$ cat config.mk
export PLATFORM = ihp-sg13g2
export DESIGN_NAME = fp_mul_pipe
export DESIGN_NICKNAME = d
export VERILOG_FILES = /design/src/rtl/fp_mul_pipe.sv
export SDC_FILE = /design/constraint.sdc
export NUM_CORES = 1
export LEC_CHECK = 0
export ABC_AREA = 1
export BUFFER_PORTS_ARGS = -buffer_cell sg13g2_buf_1
export CAP_MARGIN = 10
export CORE_MARGIN = 20
export CORE_UTILIZATION = 45
export DETAILED_ROUTE_END_ITERATION = 12
export GPL_ROUTABILITY_DRIVEN = 1
export PLACE_DENSITY_LB_ADDON = 0.1
export SETUP_SLACK_MARGIN = 0.3
export SYNTH_ARGS = -nofsm -noshare
export SYNTH_HDL_FRONTEND = slang
export SYNTH_SLANG_ARGS = --single-unit
$ cat constraint.sdc
create_clock -name clk -period 4.1 [get_ports clk]
set_input_delay 0.615 -clock clk [delete_from_list [all_inputs] [get_ports clk]]
set_output_delay 0.615 -clock clk [all_outputs]
set_load 0.01 [all_outputs]
$ cat src/rtl/fp_mul_pipe.sv
// fp_mul_pipe: three-stage floating-point multiplier (decode, multiply, normalise/pack)
// with valid/ready flow control. Define FPMUL_RNE_EN for round-to-nearest-even; default truncates.
module fp_mul_pipe #(
  parameter int EXP_W    = 8,
  parameter int MAN_W    = 23,
  parameter int MAN_KEEP = 13,
  parameter int TAG_W    = 4
) (
  input  logic                   clk,
  input  logic                   rst,
  input  logic                   in_valid,
  output logic                   in_ready,
  input  logic [EXP_W+MAN_W:0]   in_a,
  input  logic [EXP_W+MAN_W:0]   in_b,
  input  logic [TAG_W-1:0]       in_tag,
  output logic                   out_valid,
  input  logic                   out_ready,
  output logic [EXP_W+MAN_W:0]   out_data,
  output logic [TAG_W-1:0]       out_tag
);

  localparam int DW = 1 + EXP_W + MAN_W;
  localparam int SW = MAN_KEEP + 1;
  localparam int PW = 2 * SW;
  localparam int FW = PW - 1;
  localparam int XW = EXP_W + 2;

  localparam logic        [XW-1:0]    BIAS     = XW'((2 ** (EXP_W - 1)) - 1);
  localparam logic signed [XW-1:0]    EXP_MAX  = XW'((2 ** EXP_W) - 1);
  localparam logic signed [XW-1:0]    EXP_ZERO = '0;
  localparam logic        [MAN_W-1:0] QNAN_MAN = MAN_W'(1) << (MAN_W - 1);

  typedef struct packed {
    logic             sign;
    logic             is_nan;
    logic             is_inf;
    logic             is_zero;
    logic [XW-1:0]    exp_sum;
    logic [TAG_W-1:0] tag;
  } meta_t;

  logic adv;
  logic v1_q, v2_q, v3_q;

  logic             sign_a, sign_b;
  logic [EXP_W-1:0] exp_a, exp_b;
  logic [MAN_W-1:0] man_a, man_b;
  logic             zero_a, zero_b, inf_a, inf_b, nan_a, nan_b;

  meta_t            meta1_d, meta1_q, meta2_q;
  logic [SW-1:0]    sig_a_d, sig_b_d, sig_a_q, sig_b_q;
  logic [PW-1:0]    prod_d, prod_q;

  logic                    msb;
  logic [FW-1:0]           frac;
  logic [FW+MAN_W:0]       ext;
  logic [MAN_W-1:0]        man_t, man_f;
  logic signed [XW-1:0]    exp_n, exp_f;
  logic [DW-1:0]           out_data_d, out_data_q;
  logic [TAG_W-1:0]        out_tag_d, out_tag_q;
`ifdef FPMUL_RNE_EN
  logic                    guard, sticky, round_up;
  logic [MAN_W:0]          man_r;
`endif

  // The whole pipeline moves as one; in_ready is the same term, unregistered.
  assign adv       = out_ready | ~out_valid;
  assign in_ready  = adv;
  assign out_valid = v3_q;
  assign out_data  = out_data_q;
  assign out_tag   = out_tag_q;

  // S1 decode: classify operands and form sign, exponent sum and kept significands.
  always_comb begin
    // NOTE: combinational blocks use blocking '=' so later lines see earlier results.
    {sign_a, exp_a, man_a} = in_a;
    {sign_b, exp_b, man_b} = in_b;
    zero_a = (exp_a == '0);
    zero_b = (exp_b == '0);
    inf_a  = (&exp_a) & ~(|man_a);
    inf_b  = (&exp_b) & ~(|man_b);
    nan_a  = (&exp_a) & (|man_a);
    nan_b  = (&exp_b) & (|man_b);

    meta1_d.sign    = sign_a ^ sign_b;
    meta1_d.is_nan  = nan_a | nan_b | (inf_a & zero_b) | (inf_b & zero_a);
    meta1_d.is_inf  = inf_a | inf_b;
    meta1_d.is_zero = zero_a | zero_b;
    meta1_d.exp_sum = {2'b00, exp_a} + {2'b00, exp_b};
    meta1_d.tag     = in_tag;

    sig_a_d = {1'b1, man_a[MAN_W-1 -: MAN_KEEP]};
    sig_b_d = {1'b1, man_b[MAN_W-1 -: MAN_KEEP]};
  end

  // S2 multiply.
  assign prod_d = PW'(sig_a_q) * PW'(sig_b_q);

  // S3 normalise, round and pack with special-case priority.
  always_comb begin
    msb   = prod_q[PW-1];
    frac  = msb ? prod_q[PW-2:0] : {prod_q[PW-3:0], 1'b0};
    ext   = {frac, {(MAN_W + 1){1'b0}}};
    man_t = MAN_W'(ext >> (FW + 1));
    exp_n = meta2_q.exp_sum - BIAS + XW'(msb);
`ifdef FPMUL_RNE_EN
    guard    = ext[FW];
    sticky   = |ext[FW-1:0];
    round_up = guard & (sticky | man_t[0]);
    man_r    = {1'b0, man_t} + (MAN_W + 1)'(round_up);
    // A carry-out leaves the fraction at zero and bumps the exponent.
    man_f    = man_r[MAN_W-1:0];
    exp_f    = exp_n + XW'(man_r[MAN_W]);
`else
    man_f = man_t;
    exp_f = exp_n;
`endif
    // NOTE: every combinational output gets a default first, so no latch is inferred.
    out_data_d = {meta2_q.sign, exp_f[EXP_W-1:0], man_f};
    out_tag_d  = meta2_q.tag;
    if (meta2_q.is_nan)
      out_data_d = {1'b0, {EXP_W{1'b1}}, QNAN_MAN};
    else if (meta2_q.is_inf || exp_f >= EXP_MAX)
      out_data_d = {meta2_q.sign, {EXP_W{1'b1}}, {MAN_W{1'b0}}};
    else if (meta2_q.is_zero || exp_f <= EXP_ZERO)
      out_data_d = {meta2_q.sign, {(DW - 1){1'b0}}};
  end

  always_ff @(posedge clk) begin
    // NOTE: sequential state uses non-blocking '<=' so all registers update together.
    if (rst) begin
      v1_q       <= 1'b0;
      v2_q       <= 1'b0;
      v3_q       <= 1'b0;
      out_data_q <= '0;
      out_tag_q  <= '0;
    end else if (adv) begin
      v1_q <= in_valid;
      v2_q <= v1_q;
      v3_q <= v2_q;
      if (v2_q) begin
        out_data_q <= out_data_d;
        out_tag_q  <= out_tag_d;
      end
    end
  end

  // NOTE: inner datapath registers have no reset; the valid bits qualify their contents.
  always_ff @(posedge clk) begin
    if (adv && in_valid) begin
      meta1_q <= meta1_d;
      sig_a_q <= sig_a_d;
      sig_b_q <= sig_b_d;
    end
    if (adv && v1_q) begin
      meta2_q <= meta1_q;
      prod_q  <= prod_d;
    end
  end

endmodule

* After elaboration in Yosys (flattened, before gate mapping)
Cells that the tools add are included.
Storage, ports and cells: register bits 129, bits in latches 0, RAM bits 0, memory bits (read-only) 0, bits of input ports 72, output and inout port bits 38, memories 0
Operators by class: add/subtract/negate cells 3, multipliers 1, div/mod/pow operators 0, magnitude comparators 2, equal/unequal tests 0, shift-type cells 0, mux-type cells 4, bitwise operators 16, reduce and logical (&&, ||, !) cells 11
Operators with widths (count):
- $mux 31 | 2
- $reduce_or 23->1 | 2
- $mux 32 | 1
- $mul 14x14->28 | 1
- $mux 27 | 1
- $logic_not 8->1 | 2
- $reduce_and 8->1 | 2
- $add 10x1->10 | 1
- $ge 10x9->1 const B | 1
- $le 10x1->1 const B | 1
- $sub 10x7->10 const B | 1
- $add 8x8->9 | 1
- $and 1x1->1 | 6
- $or 1x1->1 | 6
- $not 1->1 | 3
- $logic_and 1x1->1 | 2
- $logic_or 1x1->1 | 2
- $reduce_and 2->1 | 1
- $xor 1x1->1 | 1

* Logic depth before layout (Yosys ltp)
Gate-level depths: netlist of run 1.
depth after elaboration 7, depth in mapped cells 45, depth with buffers taken out 44

* Least setup slack after synthesis of run 1
OpenSTA, ideal clock, no wires.
path type reg2reg, start register sig_b_q[3], end register prod_q[25], setup time 0.117 ns, arrival time 2.881 ns, slack 1.102 ns, stages on the path, launching flop included 40, buffers on the path 3, period minus slack after synthesis 2.998 ns, path through dfrbpq_1 buf_16 buf_16 nand2_2 xor2_1 a21oi_2 xor2_1 xnor2_1 xnor2_1 xnor2_1 nand2_2 nand3_1 buf_4 nand2_2 nand2_2 nand2_2 xnor2_1 inv_1 (+4 left out) nand3_1 nand2_2 nand3_1 nand2_2 nand3_1 nand2_2 nand2_2 nand2_2 nand2_2 nand2_2 nand2_2 nand2_2 nand2_2 nand2_2 nand2_1 nand2_1 nand3_1 nand2_2
On the way: longest elaborated chain between the ends 1
Ends and longest elaborated chain:
- start: declaration | RTL line 51 | logic [SW-1:0] sig_a_d, sig_b_d, sig_a_q, sig_b_q;
- start signal: assignment | RTL line 153 | sig_b_q <= sig_b_d;
- $mul 14x14->28 | RTL line 97 | assign prod_d = PW'(sig_a_q) * PW'(sig_b_q);
- end signal: assignment | RTL line 157 | prod_q <= prod_d;
- end: declaration | RTL line 52 | logic [PW-1:0] prod_d, prod_q;
Every way passes these cells. A chain may end at the register's enable or synchronous reset.

* Worst setup path in the final report of run 1
Same ends and word-level chain as after synthesis.

==> qor.log, run 1 <==
qor: setup_path.cp-end-kind flip-flop
qor: detailed_routing.drt-total-wl 46.8 mm
qor: floorplanning.horiz_die_dim 271 um
qor: finish.layout-area-overhead-vs-synth 11.4%
qor: setup_path.cp.buffers_inverters 3
qor: logic_synthesis.post_synthesis_area_per_instance 11.9 um2
qor: detailed_routing.post_detailed_route_drc_marker_count 0
qor: global_route.grt_util_all_layers 8.36%
qor: setup_path.cell_with_the_largest_stage_delay_on_the_worst_path sg13g2_dfrbpq_2
qor: logic_synthesis.yosys_register_bits 124
qor: logic_synthesis.synth_largest_type_area_fraction 25.3%
qor: placed_design.post-place-ws 484 ps
qor: clocking.clock_sinks 124
qor: global_route.grt.overflow.total 0
qor: setup_path.cp_data_arrival_time 3740 ps
qor: hold_path.hold_path_startpoint out_tag_d[0]$_DFFE_PP_
qor: floorplanning.nWellTaps 0
qor: floorplanning.placementRows 60
qor: global_route.grt_antenna_before_repair 0
qor: setup_path.cp.required 4350 ps
qor: pwr.p_leak 1.70 uW
qor: floorplanning.io_pins 110
qor: pwr.power 10,200 uW
qor: setup_path.cpLargestDelayFamily XOR/XNOR gates
qor: logic_synthesis.synth-main-ff-cell sg13g2_dfrbpq_1
qor: logic_synthesis.netlist_instances 2,020
qor: setup_path.setup.worst_path.start_class flip-flop
qor: finish.fin_nets 2,380
qor: logic_synthesis.part_of_the_yosys_area_used_for_sequential_elements 25.3%
qor: floorplanning.design.die.area 73,500 um2
qor: detailed_routing.avgRoutedWirePerCell 20.2 um
qor: finish.drive_above_1_share 8.23%
qor: setup_path.timing_worst_setup_path_type flip-flop to flip-flop
qor: finish.fillerInstances 3,258
qor: job.drv_cap 0
qor: global_route.grt_max_degree 17
qor: setup_path.critPathCapture prod_q[25]$_DFFE_PP_
qor: detailed_routing.drt_pre_antenna_iters 4
qor: sta.grt_setup_unrepaired false
qor: sta.max_freq 286 MHz
qor: sta.setup_viol 0
qor: sta.setup_slack 608 ps
qor: logic_synthesis.synth.distinct_cells 34
qor: sta.finalHoldViolCount 0
qor: setup_path.rr_startpoint sig_b_q[3]$_DFFE_PP_
qor: clocking.ctsHoldBuffers 0
qor: placed_design.detailedPlacementHpwl 38.7 mm
qor: finish.finalNonFillerCells 2,310
qor: finish.finalInstanceArea 26,800 um2
qor: sta.finalCriticalPeriod 3490 ps
qor: clocking.max-clock-path-buffers 3
qor: floorplanning.die_y 271 um
qor: clocking.clock_tree_from_tritoncts done
qor: logic_synthesis.mapped_cell_area 24,000 um2
qor: sta.drv_fanout 1
qor: clocking.insertion_delay 370 ps
qor: global_route.vias_in_the_first_global_route 12.3k
qor: outcome.outcome finished with violations
qor: detailed_routing.ant_nets_after_route 0
qor: placed_design.detailed_place.area 25,000 um2
qor: setup_path.worst_path_depth 35
qor: pwr.irDropWorstVdd 26,800 uV
qor: sta.period_share 85.2%
qor: setup_path.critical_path.max_fanout 7
qor: floorplanning.initial_utilization 45.9%
qor: clocking.cts-buffers-inserted 49
qor: sta.slew_headroom 80.1%
qor: placed_design.finalWeightedCongestion 0.479
qor: setup_path.crit_path_start sig_b_q[3]$_DFFE_PP_
qor: clocking.clkTransAtPathRegs 30 ps
qor: clocking.h-tree-depth 5
qor: sta.setup-tns-final 0 ps
qor: finish.n_antenna_cell 0
qor: placed_design.placedCellCount 2,240
qor: setup_path.crit_top_cell sg13g2_nand2_2
qor: hold_path.hold_path_class flip-flop to flip-flop
qor: sta.report.final.slew_viol_count 0
qor: global_route.wire_length_of_the_first_global_routing_pass 74.5 mm
qor: logic_synthesis.synth_top_cells_by_area sg13g2_dfrbpq_1, sg13g2_nand2_1, sg13g2_xnor2_1
qor: setup_path.timing.reg2reg.worst_path_depth 35
qor: setup_path.timing.critical_path.slowest_cell_delay 250 ps
qor: setup_path.r2r_end prod_q[25]$_DFFE_PP_
qor: detailed_routing.drt-vias-per-instance 5.28
qor: outcome.violated_checks fanout limit
qor: logic_synthesis.synth_warnings 1
qor: detailed_routing.num_vias 12.2k
qor: detailed_routing.drt_first_iter_violations 422
qor: sta.worst_slew_pin_slew 499 ps
qor: pwr.areal_power_density_over_the_cells 381 nW/um2
qor: logic_synthesis.netlist.top_cell.by_area sg13g2_dfrbpq_1
qor: sta.clock_skew 11.9 ps
qor: placed_design.io_buffer_count 109
qor: floorplanning.core_area 52,400 um2
qor: clocking.clock_tree.root_cell sg13g2_buf_8
qor: setup_path.ff2ff_setup_slack 610 ps
==> Yosys cell counts, types with 25 or more instances <==
library cell and instances:
sg13g2_nand2_1 375, sg13g2_inv_1 231, sg13g2_a21oi_1 177, sg13g2_xnor2_1 177, sg13g2_nor2_1 163, sg13g2_xor2_1 126
sg13g2_dfrbpq_1 124, sg13g2_o21ai_1 97, sg13g2_nand3_1 88, sg13g2_nand2b_1 87, sg13g2_nand2_2 75, sg13g2_buf_1 53
sg13g2_nor2b_1 46, sg13g2_and2_1 27, sg13g2_a21o_1 25
==> placed cells by master, fill, tap and decap left out, drive strengths merged <==
master	netlist	routed
nor3	9	9
a22oi	21	21
xor2	126	126
a21o	25	25
or2	7	7
dfrbpq	124	124
nand2	450	450
inv	237	241
nand4	12	12
nor4	11	11
nor2	165	165
and2	27	27
xnor2	177	177
nand2b	93	93
a221oi	1	1
mux2	8	8
a21oi	186	186
nand3	88	88
tiehi	1	124
buf	100	263
nor2b	52	52
o21ai	97	97
nand3b	3	3
==> worst min path at each step <==
stage                                    to  slack (ps)  cells past startpoint
global route        out_tag[0]$_SDFFE_PP0P_         300                      2
detailed placement  out_tag[0]$_SDFFE_PP0P_         280                      2
finish              out_tag[0]$_SDFFE_PP0P_         280                      2
global placement    out_tag[1]$_SDFFE_PP0P_         280                      2
floorplan           out_tag[3]$_SDFFE_PP0P_         270                      2
CTS                 out_tag[0]$_SDFFE_PP0P_         290                      2
==> where the power goes <==
part | switching [uW] | internal (uW)
Clock | 510 | 1160
Combinational | 3620 | 2840
Sequential | 119 | 1940
Total | 4250 | 5950
==> routing by layer <==
metal   up-vias  GRT usage [%]  routed length [um]
Metal1     6856              -                   -
Metal2     5238           21.1               26800
Metal3      111           13.1               19400
Metal4        0         0.0824                 658
Metal5        -              0                   0
==> tightest hold or removal path, delay by kind of cell, from the launching register on <==
kind | cells | cell delay [ps]
buf+inv | 1 | 30
compound gates | 1 | 50
flops | 1 | 170
==> kinds of logic (layout without fill, tap and decap cells) <==
logic type,count (synthesis),in the layout,synth area share [%]
buffers and inverters,337,504,11.0
multiplexers,8,8,0.604
XOR/XNOR,303,303,18.3
flip-flops,124,124,25.3
AND/OR/NAND/NOR,917,917,31.6
other,1,124,0.0302
AO/OA/AOI/OAI,330,330,13.2
==> repair_timing <==
action	CTS	global route
resized for setup	0	40
endpoints found under the setup margin	0	6
setup buffers	0	17
==> per-stage QoR <==
| step | utilization, % | hold slack [ps] |
|---|---|---|
| after floorplan | - | 266 |
| after global placement | 47.8 | 277 |
| after detailed placement | 47.8 | 279 |
| after CTS | 50.7 | 287 |
| after global routing | 51.2 | 301 |
| final | 51.2 | 284 |
==> flip-flops by register name, summed over array words and instances, names as in the netlist <==
name / flops
meta1_q: 17
meta2_q: 13
out_data: 32
out_tag: 4
out_tag_d: 4
out_valid: 1
prod_q: 25
sig_a_q: 13
sig_b_q: 13
v1_q: 1
v2_q: 1
==> area by class of cell <==
| type | instances | area, um2 | share of cell area, % |
|---|---|---|---|
| inverters | 237 | 1300 | 4.87 |
| repair buffers | 214 | 1640 | 6.14 |
| multi-input cells | 1558 | 15300 | 57.2 |
| clock buffers | 49 | 1500 | 5.61 |
| tie cells | 124 | 900 | 3.36 |
| clock inverters | 4 | 21.8 | 0.0813 |
| flip-flops and latches | 124 | 6090 | 22.7 |
No activity file was read; power rests on OpenSTA's default activity.
==> run 2, diff against run 1 <==
--- a/config.mk
+++ b/config.mk
@@ -7,12 +7,11 @@
 export LEC_CHECK = 0
 export ABC_AREA = 1
 export BUFFER_PORTS_ARGS = -buffer_cell sg13g2_buf_1
-export CAP_MARGIN = 10
+export CAP_MARGIN = 20
 export CORE_MARGIN = 20
 export CORE_UTILIZATION = 45
 export DETAILED_ROUTE_END_ITERATION = 12
 export GPL_ROUTABILITY_DRIVEN = 1
-export PLACE_DENSITY_LB_ADDON = 0.1
 export SETUP_SLACK_MARGIN = 0.3
 export SYNTH_ARGS = -nofsm -noshare
 export SYNTH_HDL_FRONTEND = slang
==> run 2 against run 1 <==
Effect of this change: the run still ends with fanout limit unresolved; clock power about the same; setup slack got worse by 9.9 ps; non-clock buffer count decreased by 8; wire length increased by 0.62%; first-iteration DRC count increased by 27%.
==> qor.log, run 2 (synthesized netlist as in run 1, its figures left out) <==
qor: placed_design.post-place-ws 450 ps [was 484 ps]
qor: placed_design.detailedPlacementHpwl 39.2 mm [was 38.7 mm]
qor: clocking.insertion_delay 370 ps [about the same]
qor: outcome.outcome finished with violations [unchanged]
qor: sta.period_share 85.4% [was 85.2%]
qor: detailed_routing.drt-total-wl 47.1 mm [was 46.8 mm]
qor: clocking.max-clock-path-buffers 3 [unchanged]
qor: finish.drive_above_1_share 7.56% [was 8.23%]
qor: detailed_routing.num_vias 12.4k [was 12.2k]
qor: sta.finalHoldViolCount 0 [unchanged]
qor: global_route.grt_util_all_layers 8.41% [was 8.36%]
qor: setup_path.timing_worst_setup_path_type flip-flop to flip-flop [unchanged]
qor: finish.fillerInstances 3,219 [was 3,258]
qor: detailed_routing.ant_nets_after_route 0 [unchanged]
qor: setup_path.crit_top_cell sg13g2_nand2_2 [unchanged]
qor: hold_path.hold_path_startpoint out_tag_d[2]$_DFFE_PP_ [was out_tag_d[0]$_DFFE_PP_]
qor: detailed_routing.post_detailed_route_drc_marker_count 0 [unchanged]
qor: detailed_routing.drt-vias-per-instance 5.39 [was 5.28]
qor: global_route.grt_max_degree 17 [unchanged]
qor: setup_path.timing.critical_path.slowest_cell_delay 240 ps [was 250 ps]
qor: clocking.cts-buffers-inserted 49 [unchanged]
qor: job.drv_cap 0 [unchanged]
qor: setup_path.cell_with_the_largest_stage_delay_on_the_worst_path sg13g2_dfrbpq_1 [was sg13g2_dfrbpq_2]
qor: sta.drv_fanout 1 [unchanged]
qor: clocking.h-tree-depth 5 [unchanged]
qor: sta.slew_headroom 78.2% [was 80.1%]
qor: clocking.ctsHoldBuffers 0 [unchanged]
qor: floorplanning.io_pins 110 [unchanged]
qor: detailed_routing.drt_first_iter_violations 535 [was 422]
qor: hold_path.hold_path_class flip-flop to flip-flop [unchanged]
qor: floorplanning.horiz_die_dim 271 um [unchanged]
qor: clocking.clock_sinks 124 [unchanged]
qor: detailed_routing.drt_pre_antenna_iters 4 [unchanged]
qor: global_route.vias_in_the_first_global_route 12.3k [about the same]
qor: pwr.irDropWorstVdd 23,200 uV [was 26,800 uV]
qor: sta.setup_slack 598 ps [was 608 ps]
qor: finish.layout-area-overhead-vs-synth 11.0% [was 11.4%]
qor: finish.seqCellArea 6080 um2 [was 6090 um2]
qor: setup_path.cp.required 4350 ps [about the same]
qor: placed_design.io_buffer_count 109 [unchanged]
qor: floorplanning.nWellTaps 0 [unchanged]
qor: finish.multi_input_area 15,300 um2 [about the same]
qor: floorplanning.design.die.area 73,500 um2 [unchanged]
qor: setup_path.cp-end-kind flip-flop [unchanged]
qor: clocking.clock_tree.root_cell sg13g2_buf_8 [unchanged]
qor: sta.worst_slew_pin_slew 548 ps [was 499 ps]
qor: global_route.grt_antenna_before_repair 0 [unchanged]
qor: finish.finalNonFillerCells 2,302 [was 2,310]
qor: placed_design.placedCellCount 2,241 [was 2,240]
qor: setup_path.critical_path.max_fanout 6 [was 7]
qor: detailed_routing.avgRoutedWirePerCell 20.4 um [was 20.2 um]
qor: sta.clock_skew 16.2 ps [was 11.9 ps]
qor: global_route.grt.overflow.total 0 [unchanged]
qor: finish.fin_nets 2,372 [was 2,380]
qor: finish.mostFrequentLayoutCell sg13g2_nand2_1 [unchanged]
qor: pwr.p_leak 1.71 uW [was 1.70 uW]
qor: finish.n_antenna_cell 0 [unchanged]
qor: setup_path.rr_startpoint sig_a_q[2]$_DFFE_PP_ [was sig_b_q[3]$_DFFE_PP_]
qor: placed_design.finalWeightedCongestion 0.472 [was 0.479]
qor: pwr.areal_power_density_over_the_cells 380 nW/um2 [was 381 nW/um2]
qor: finish.final_cell_mix sg13g2_nand2_1, sg13g2_inv_1, sg13g2_buf_1 [unchanged]
qor: floorplanning.die_y 271 um [unchanged]
qor: floorplanning.initial_utilization 45.9% [unchanged]
qor: setup_path.ff2ff_setup_slack 600 ps [was 610 ps]
qor: floorplanning.core_area 52,400 um2 [unchanged]
qor: sta.grt_setup_unrepaired false [unchanged]
qor: sta.finalCriticalPeriod 3500 ps [was 3490 ps]
qor: setup_path.crit_path_start sig_a_q[2]$_DFFE_PP_ [was sig_b_q[3]$_DFFE_PP_]
qor: sta.max_freq 286 MHz [about the same]
qor: finish.number_of_flip_flops_under_the_largest_register_name 32 [unchanged]
qor: global_route.wire_length_of_the_first_global_routing_pass 75.1 mm [was 74.5 mm]
qor: floorplanning.placementRows 60 [unchanged]
qor: sta.setup-tns-final 0 ps [unchanged]
qor: sta.report.final.slew_viol_count 0 [unchanged]
qor: clocking.clkTransAtPathRegs 30 ps [about the same]
qor: setup_path.cp_data_arrival_time 3750 ps [was 3740 ps]
qor: sta.setup_viol 0 [unchanged]
qor: setup_path.setup.worst_path.start_class flip-flop [unchanged]
qor: outcome.violated_checks fanout limit [unchanged]
qor: clocking.clock_tree_from_tritoncts done [unchanged]
-- run 2: what timing repair did --
| action | CTS | global route |
|---|---|---|
| hold endpoints to repair | 0 | 0 |
| setup endpoints to repair | 0 | 6 |
| resized for setup | 0 | 22 |
| setup buffers | 0 | 8 |
-- run 2: where the power goes --
part           switching [uW]  internal (uW)
sequential                113           1940
combinational            3590           2830
clock                     516           1160
total                    4220           5930
-- run 2: worst paths after layout --
path              cells past startpoint                      end
hold reg to reg                       2  out_tag[2]$_SDFFE_PP0P_
setup / recovery                     31     prod_q[25]$_DFFE_PP_
hold / removal                        2  out_tag[2]$_SDFFE_PP0P_
setup reg to reg                     31     prod_q[25]$_DFFE_PP_
-- run 2: cell type report --
class                   count  share of cell area [%]
multi-input cells        1558                    57.4
flip-flops and latches    124                    22.8
repair buffers            206                    5.86
clock buffers              49                    5.63
inverters                 237                    4.89
tie cells                 124                    3.37
clock inverters             4                  0.0816
-- run 2: through the flow --
stage / hold WS [ps] / total power, uW / area [um2] / utilization (%)
global placement: 273 / 8300 / 25000 / 47.8
floorplan: 266 / 7580 / 24900 / -
global route: 306 / 11000 / 26700 / 51.0
detailed placement: 276 / 8460 / 25000 / 47.8
CTS: 287 / 10200 / 26600 / 50.7
finish: 284 / 10200 / 26700 / 51.0
-- run 2: routing by layer --
layer,GRT usage [%],wire (um),vias up
Metal5,0,29,-
Metal3,12.8,19200,202
Metal4,0.0177,1070,8
Metal2,21.8,26700,5364
Metal1,-,-,6832
-- run 2: worst max-delay path: cells and delay by family (launching register included) --
kind / cells / cell delay [ps]
buffers and inverters: 1 / 180
AO/OA/AOI/OAI: 2 / 220
AND/OR/NAND/NOR: 18 / 1180
flip-flops: 1 / 240
XOR/XNOR: 10 / 1540
